--- config.mk ---
export PLATFORM = ihp-sg13g2
export DESIGN_NAME = src_dest_seq_reader
export DESIGN_NICKNAME = d
export VERILOG_FILES = /design/src/rtl/src_dest_seq_reader.sv
export SDC_FILE = /design/constraint.sdc
export NUM_CORES = 1
export LEC_CHECK = 0
export ABC_AREA = 1
export BUFFER_PORTS_ARGS = -buffer_cell sg13g2_buf_2
export CAP_MARGIN = 20
export CORE_MARGIN = 20
export CORE_UTILIZATION = 49
export CTS_BUF_LIST = sg13g2_buf_2 sg13g2_buf_4 sg13g2_buf_8
export DETAILED_ROUTE_END_ITERATION = 12
export GPL_TIMING_DRIVEN = 0
export PLACE_DENSITY = 0.67
export SLEW_MARGIN = 20
export SYNTH_ARGS = -nofsm -noshare
export SYNTH_HDL_FRONTEND = slang
export SYNTH_SLANG_ARGS = --single-unit
--- constraint.sdc ---
create_clock -name clk -period 1.7 [get_ports clk]
set_input_delay 0 -clock clk [delete_from_list [all_inputs] [get_ports clk]]
set_output_delay 0 -clock clk [all_outputs]
set_load 0.005 [all_outputs]
--- src/rtl/src_dest_seq_reader.sv ---
// Holds the src/dst permutation tables written by the shuffle stage and serves them
// to the loop sequencer as (src, dst) register-index pairs over a valid/ready handshake.
module src_dest_seq_reader #(
    parameter int NUM_REGS = 32,
    parameter int IDX_W    = 5
) (
    input  logic             clk,
    input  logic             rst,
    input  logic             ld_valid,
    output logic             ld_ready,
    input  logic [IDX_W-1:0] ld_idx,
    input  logic [IDX_W-1:0] ld_src,
    input  logic [IDX_W-1:0] ld_dst,
    input  logic             ld_last,
    input  logic             req_valid,
    output logic             req_ready,
    input  logic             req_use_src,
    output logic             resp_valid,
    input  logic             resp_ready,
    output logic [IDX_W-1:0] resp_src,
    output logic [IDX_W-1:0] resp_dst,
    output logic             tab_ready,
    output logic             tab_err
);

    typedef enum logic [1:0] {EMPTY, LOADING, READY, ERROR} state_t;

    state_t              state;
    logic [IDX_W-1:0]    src_tab [NUM_REGS];
    logic [IDX_W-1:0]    dst_tab [NUM_REGS];
    logic [IDX_W-1:0]    src_cnt;
    logic [IDX_W-1:0]    dst_cnt;
    logic [NUM_REGS-1:0] src_seen;
    logic [NUM_REGS-1:0] dst_seen;
    logic [NUM_REGS-1:0] src_seen_nx;
    logic [NUM_REGS-1:0] dst_seen_nx;
    logic                ld_fire;
    logic                req_fire;

    // A pending response blocks reloading so a served pair never mixes two tables.
    assign ld_ready  = (state != READY) || !resp_valid;
    assign req_ready = (state == READY) && !ld_valid && (!resp_valid || resp_ready);
    assign ld_fire   = ld_valid && ld_ready;
    assign req_fire  = req_valid && req_ready;

    // Any load entry arriving outside LOADING starts a fresh table, so the masks restart.
    always_comb begin
        src_seen_nx = (state == LOADING) ? src_seen : '0;
        dst_seen_nx = (state == LOADING) ? dst_seen : '0;
        src_seen_nx[ld_src] = 1'b1;
        dst_seen_nx[ld_dst] = 1'b1;
    end

    always_ff @(posedge clk) begin
        if (ld_fire) begin
            src_tab[ld_idx] <= ld_src;
            dst_tab[ld_idx] <= ld_dst;
        end
    end

    always_ff @(posedge clk) begin
        if (rst) begin
            state      <= EMPTY;
            src_cnt    <= '0;
            dst_cnt    <= '0;
            src_seen   <= '0;
            dst_seen   <= '0;
            resp_valid <= 1'b0;
            resp_src   <= '0;
            resp_dst   <= '0;
            tab_ready  <= 1'b0;
            tab_err    <= 1'b0;
        end else begin
            if (ld_fire) begin
                src_seen <= src_seen_nx;
                dst_seen <= dst_seen_nx;
                if (!ld_last) begin
                    state     <= LOADING;
                    tab_ready <= 1'b0;
                    tab_err   <= 1'b0;
                end else if ((&src_seen_nx) && (&dst_seen_nx)) begin
                    state     <= READY;
                    tab_ready <= 1'b1;
                    tab_err   <= 1'b0;
                    src_cnt   <= '0;
                    dst_cnt   <= '0;
                end else begin
                    state     <= ERROR;
                    tab_ready <= 1'b0;
                    tab_err   <= 1'b1;
                end
            end

            // ld_fire and req_fire are exclusive: req_ready requires !ld_valid.
            if (req_fire) begin
                resp_valid <= 1'b1;
                resp_src   <= src_tab[src_cnt];
                resp_dst   <= dst_tab[dst_cnt];
                dst_cnt    <= dst_cnt + IDX_W'(1);
                if (req_use_src) begin
                    src_cnt <= src_cnt + IDX_W'(1);
                end
            end else if (resp_ready) begin
                resp_valid <= 1'b0;
            end
        end
    end

endmodule

==> results of run 1 <==
==> area by class of cell <==
cell class / count / area share (%)
sequential: 409 / 42.35
multi-input combinational: 1632 / 31.01
timing repair buffer: 304 / 10.08
tie: 409 / 6.273
buffer: 213 / 6.108
clock buffer: 65 / 3.240
inverter: 48 / 0.8857
clock inverter: 2 / 0.04985
==> cells by family after synthesis <==
family                 after synthesis
XOR/XNOR                             2
flip-flops                         409
multiplexers                         2
other                                1
AND/OR/NAND/NOR                    973
AO/OA/AOI/OAI                      655
buffers and inverters              264
==> through the flow <==
stage | utilization, % | area (µm²)
after floorplan | - | 40040
after detailed placement | 55.62 | 41560
after CTS | 59.59 | 44530
after global routing | 63.33 | 47320
final | 63.33 | 47320
after global placement | 53.86 | 40250
==> worst min-delay path, cell delays in order <==
cell,delay (ps)
buf_2,50
nand2_1,50
buf_4,110
nand3_1,60
a21oi_1,50
==> layer usage <==
| metal | share of wire [%] | GRT usage (%) | vias up |
|---|---|---|---|
| Metal5 | 1.3 | 0.3672 | - |
| Metal4 | 12 | 3.092 | 104 |
| Metal3 | 43 | 23.14 | 1313 |
| Metal2 | 44 | 33.77 | 9373 |
| Metal1 | - | - | 9227 |
==> flip-flops by register name, summed over array words and instances, names as in the netlist, 2 cells and up <==
register and flops:
dst_cnt 5, dst_seen 32, src_cnt 5, resp_src 5, resp_dst 5, src_seen 32
state 2, dst_tab 160, src_tab 160
==> placed cells by master (no fill, tap or decap), types with 2 or more instances in the layout <==
| master | Yosys | routed |
|---|---|---|
| nor2b_1 | 69 | 49 |
| nor2_1 | 50 | 42 |
| inv_2 | 8 | 8 |
| inv_8 | 7 | 8 |
| dfrbpq_1 | 409 | 406 |
| a221oi_1 | 3 | 3 |
| nand3_1 | 187 | 187 |
| nand2b_1 | 142 | 142 |
| nor3_1 | 10 | 10 |
| a21o_1 | 2 | 2 |
| nor2_2 | 26 | 34 |
| o21ai_1 | 412 | 412 |
| buf_16 | 6 | 42 |
| dfrbpq_2 | 0 | 3 |
| a21oi_1 | 187 | 166 |
| nor3_2 | 17 | 17 |
| a21oi_2 | 9 | 30 |
| buf_8 | 14 | 149 |
| nand2_1 | 433 | 403 |
| nand2_2 | 32 | 62 |
| dlygate4sd3_1 | 0 | 28 |
| buf_2 | 91 | 131 |
| nand3b_1 | 2 | 2 |
| inv_4 | 7 | 10 |
| buf_1 | 92 | 171 |
| nor2b_2 | 1 | 21 |
| inv_1 | 26 | 24 |
| tiehi | 1 | 409 |
| buf_4 | 13 | 61 |
| and2_1 | 3 | 3 |
| xnor2_1 | 2 | 2 |
| a22oi_1 | 42 | 42 |
==> worst min-delay path by stage <==
stage	from	to	slack (ps)
after floorplan	ld_valid	req_ready	40
after global placement	ld_valid	req_ready	190
after detailed placement	rst	src_cnt[4]	190
after CTS	req_valid	resp_src[3]	2
after global routing	req_valid	dst_cnt[3]	4
final	req_valid	dst_cnt[3]	20
==> where the power goes <==
group	internal, µW	switching (µW)	total [µW]
Combinational	1060	1340	2400
Sequential	14900	539	15500
Clock	2830	2540	5370
==> what timing repair did <==
item / CTS / global route
pin swaps: 31 / 51
gates cloned: 0 / 0
endpoints found under the setup margin: 23 / 333
hold endpoints to repair: 69 / 0
gates resized for setup: 187 / 310
setup buffers: 13 / 66
hold buffers: 28 / 0
==> Yosys cell counts, drive strengths merged <==
cell	n
xnor2	2
nand2	465
buf	216
a221oi	3
tiehi	1
nor4	1
nor2b	70
and2	3
mux2	2
a21oi	196
inv	48
o21ai	412
nor2	76
nand3	187
nor3	27
a22oi	42
dfrbpq	409
a21o	2
nand3b	2
nand2b	142
==> flow_summary.json, run 1 <==
{
  "antenna_found_initial": 0,
  "n_antenna_cell": 0,
  "dp_hpwl_um": 87930,
  "rr_startpoint": "dst_cnt[2]",
  "hold_depth": 5,
  "syn-cell-area_mm2": 0.03708,
  "post-route-drc-count": 0,
  "worst_slew_pin_slew_ps": 538.6,
  "cts_tree": "built",
  "dr_wl_metal3_um": 49450,
  "fin_skew_ps": 22.66,
  "die_w_um": 315.1,
  "wl_metal4_um": 14260,
  "core.rowCount": 72,
  "yosysTopAreaCell": "dfrbpq_1",
  "yosys.area_share.xor_xnor_pct": 0.07830,
  "cp_common_cell": "a21oi_1",
  "crit_path_start": "dst_cnt[2]",
  "metal2_length_um": 50990,
  "die_h_um": 315.1,
  "netlist.area_leader.share_pct": 54.04,
  "synth_simple_gate_area_share_pct": 22.09,
  "crit_path_start_kind": "flip-flop",
  "drv_fanout": 0,
  "grt_max_degree": 9,
  "critPathBufInv": 4,
  "clkSinkCount": 409,
  "crit_path_end": "resp_dst[3]",
  "critPathArrivalTime_ps": 1970,
  "num_io_pins": 37,
  "p_per_area_mw_per_mm2": 490.7,
  "fillers": 3739,
  "clkTransAtPathRegs_ps": 40,
  "postSynthAreaPerCell_um2": 16.08,
  "crit_type": "reg -> reg",
  "clock_latency_ps": 340,
  "maxSlewViolCount": 0,
  "synth-seq-cells": 409,
  "viasPerCell": 6.495,
  "fin_worst_hold_slack_ps": 20.24,
  "hold_path_class": "in -> reg",
  "routed-via-count": 20020,
  "synthMuxAreaShare_pct": 0.09787,
  "peakVddDrop_mv": 14.08,
  "io_buffers": 23,
  "drt_iter0_drc": 1836,
  "taps": 0,
  "cp_max_fo": 8,
  "ys_types": 32,
  "ant_nets": 0,
  "start_util_pct": 49.62,
  "hold_violations": 0,
  "rr_worst_depth": 9,
  "slowest_stage": "dfrbpq_2",
  "syn_inst": 2306,
  "post_drt_wl_per_cell_um": 37.72,
  "nets": 3100,
  "areaGrowthSynthToFinish_pct": 27.62,
  "finalNonFillerCells": 3082,
  "clockBufferDepth": 3,
  "synth_seq_area_share_pct": 54.04,
  "setup_violations": 29,
  "cp_cell_sequence": "inv_2 -> buf_2 -> buf_1 -> buf_4 -> a21oi_1 -> nand3_1 -> a22oi_1 -> mux2_1 -> a21oi_1",
  "grt_pass1_vias": 18760,
  "crit_cells": 9,
  "fin_crit_sh_pct": 103.3,
  "relSlewSlack_pct": 78.52,
  "synth-compound-area-share_pct": 16.42,
  "grt_overflow": 0,
  "setup-tns-final_ps": -413.1,
  "root_buffer": "buf_8",
  "multi_input_area_mm2": 0.01467,
  "rsz0062_at_grt": "true",
  "path_delay_family": "buffers and inverters",
  "drive_above_1_share_pct": 18.72,
  "dieArea_mm2": 0.09928,
  "ff2ff_setup_slack_ps": -60,
  "yosys-top-cells-area": "dfrbpq_1, o21ai_1, nand2_1",
  "first_pass_iters": 5,
  "crit_path_max_incr_delay_ps": 270,
  "timing.final.crit_period_ps": 1755,
  "grt_use_total_pct": 14.76,
  "violations": "negative setup slack",
  "finalWorstSetupSlack_ps": -55.49,
  "h-tree-depth": 3,
  "synth_comb_area_leader": "simple AND/OR/NAND/NOR gates",
  "finalPower_uw": 23220,
  "core_mm2": 0.07472,
  "seq_area_mm2": 0.02004,
  "leakagePower_uw": 2.040,
  "synth_warnings": 1,
  "fmax_ghz": 0.5696,
  "worst_setup_path_end_kind": "flip-flop",
  "r2r-end": "resp_dst[3]",
  "place.gp.congestion": 0.5155,
  "dp.cells": 2918,
  "crit_required_ps": 1910,
  "drt_wl_total_um": 116200,
  "place_ws_ps": -968.2,
  "outcome": "finished with violations",
  "grt_pass1_wl_um": 159000,
  "cts_buffers": 61,
  "max_cap_viol_count": 0
}
Power figures use the tool's default switching activity.
==> run 2, diff against run 1 <==
--- a/config.mk
+++ b/config.mk
@@ -13,6 +13,7 @@
 export CTS_BUF_LIST = sg13g2_buf_2 sg13g2_buf_4 sg13g2_buf_8
 export DETAILED_ROUTE_END_ITERATION = 12
 export GPL_TIMING_DRIVEN = 0
+export HOLD_SLACK_MARGIN = 0.05
 export PLACE_DENSITY = 0.67
 export SLEW_MARGIN = 20
 export SYNTH_ARGS = -nofsm -noshare
==> run 2 against run 1 <==
- the flow still finishes with violations (negative setup slack)
- critical endpoint is now src_cnt[2]
- worst setup slack better by 0.75 ps
- global-route usage is essentially flat
- design area down 2.5%
- clock skew shrank 7.4 ps
- hold slack improved by 140 ps
- largest power group unchanged
- power fell by 0.20%
- core utilization down 1.6 points
- sequential power about the same
- sequential share of layout area grew 1.1 points
- combinational power fell by 2%
==> flow_summary.json, run 2 (synthesized netlist as in run 1, its figures left out) <==
{
  "outcome": "finished with violations",
  "violations": "negative setup slack",
  "relSlewSlack_pct": 79.81,
  "min_to": "src_tab[1][4]",
  "mostFrequentLayoutCells": "nand2_1, o21ai_1, tiehi",
  "crit_path_start_kind": "flip-flop",
  "die_w_um": 315.1,
  "setup_violations": 12,
  "ant_nets": 0,
  "post_dp_cell_area_mm2": 0.04156,
  "post_drt_wl_per_cell_um": 37.52,
  "fin_skew_ps": 15.26,
  "drive_above_1_share_pct": 17.38,
  "grt_overflow": 0,
  "viasPerCell": 6.478,
  "worst_setup_path_end_kind": "flip-flop",
  "hold_depth": 5,
  "grt_use_total_pct": 14.76,
  "cp_max_fo": 8,
  "grt_pass1_wl_um": 159000,
  "nets": 3091,
  "crit_type": "reg -> reg",
  "timing.final.crit_period_ps": 1755,
  "hold_violations": 0,
  "rsz0062_at_grt": "true",
  "dieArea_mm2": 0.09928,
  "areaGrowthSynthToFinish_pct": 24.47,
  "final_common_cell": "nand2_1",
  "ff2ff_setup_slack_ps": -50,
  "io_buffers": 23,
  "taps": 0,
  "root_buffer": "buf_8",
  "worst_slew_pin_slew_ps": 506.3,
  "die_h_um": 315.1,
  "routed-via-count": 19910,
  "drt_wl_total_um": 115300,
  "crit_required_ps": 1900,
  "metal2_length_um": 50370,
  "core_mm2": 0.07472,
  "maxSlewViolCount": 0,
  "place.gp.congestion": 0.5155,
  "cts_tree": "built",
  "fin_crit_sh_pct": 103.2,
  "num_io_pins": 37,
  "grt_max_degree": 9,
  "n_antenna_cell": 0,
  "fin_area_mm2": 0.04615,
  "largest_registers": "dst_tab: 160 flops, src_tab: 160 flops",
  "cts_buffers": 61,
  "place_ws_ps": -968.2,
  "worstHoldStart": "ld_idx[3]",
  "antenna_found_initial": 0,
  "fin_worst_hold_slack_ps": 155.3,
  "setup-tns-final_ps": -393.5,
  "first_pass_iters": 5,
  "dr_wl_metal3_um": 49040,
  "clock_latency_ps": 330,
  "peakVddDrop_mv": 12.68,
  "rr_startpoint": "state[0]",
  "hold_path_class": "in -> reg",
  "max_cap_viol_count": 0,
  "fmax_ghz": 0.5699,
  "dp_hpwl_um": 87930,
  "clkTransAtPathRegs_ps": 40,
  "p_per_area_mw_per_mm2": 502.1,
  "final_core_util_pct": 61.76,
  "leakagePower_uw": 2.076,
  "start_util_pct": 49.62,
  "rr_worst_depth": 18,
  "drv_fanout": 0,
  "wl_metal4_um": 14180,
  "r2r-end": "src_cnt[2]",
  "post-route-drc-count": 0,
  "h-tree-depth": 3,
  "drt_iter0_drc": 1810,
  "grt_pass1_vias": 18770,
  "clkSinkCount": 409,
  "core.rowCount": 72,
  "critPathArrivalTime_ps": 1960,
  "finalWorstSetupSlack_ps": -54.74,
  "clockBufferDepth": 3
}
-- run 2: cell types whose count changed in the layout (fill, tap and decap cells not counted), sizes merged --
cell	before	now
buf	554	544
dlygate4sd3	28	29
-- run 2: power by group --
part / switching (µW) / internal [µW]
Clock: 2550 / 2830
Combinational: 1320 / 1030
Sequential: 527 / 14900
Total: 4410 / 18800
-- run 2: cell type report --
type                       count  area, µm²
timing repair buffer         295       3837
clock buffer                  65       1533
fill                        3861      28570
clock inverter                 2      23.59
buffer                       213       2731
inverter                      48      419.1
sequential                   409      20040
tie                          409       2968
multi-input combinational   1632      14600
-- run 2: routing by layer --
metal / global-route usage (%) / up-vias / share of wire, %
Metal5: 0.3672 / - / 1.5
Metal4: 3.092 / 113 / 12
Metal3: 23.14 / 1272 / 43
Metal2: 33.77 / 9317 / 44
Metal1: - / 9205 / -
-- run 2: what timing repair did --
item                                    CTS  global route
hold buffers                             29             0
setup buffers                            13            53
pin swaps                                31            52
endpoints found under the setup margin   23           334
gates resized for setup                 187           195
hold endpoints to repair                106             0
-- run 2: worst max-delay path: stages (launching register included) --
cell and delay [ps]:
dfrbpq_1 190, buf_8 80, inv_4 30, nor2_2 60, buf_8 90, buf_16 70, buf_16 60, buf_16 70
a22oi_1 100, nor2_2 90, nand2_2 50, nor2_2 70, nand2_2 60, nor2_2 130, nand3_1 140, buf_4 130
buf_16 80, nand3_1 50, a21oi_2 80
-- run 2: how the worst max path moves through the flow --
stage                  endpoint  startpoint  slack (ps)
floorplan            src_cnt[1]    state[0]         380
global placement    resp_dst[1]  dst_cnt[1]        -180
detailed placement  resp_dst[1]  dst_cnt[0]        -970
CTS                  src_cnt[2]    state[0]        -120
global route         src_cnt[2]    state[0]        -200
finish               src_cnt[2]    state[0]         -50
-- run 2: metrics by stage --
step	power, µW	cells
after global placement	17430	2737
final	23170	3073
after global routing	23750	3073
after detailed placement	17620	2918
after CTS	22940	3024
after floorplan	16860	2714
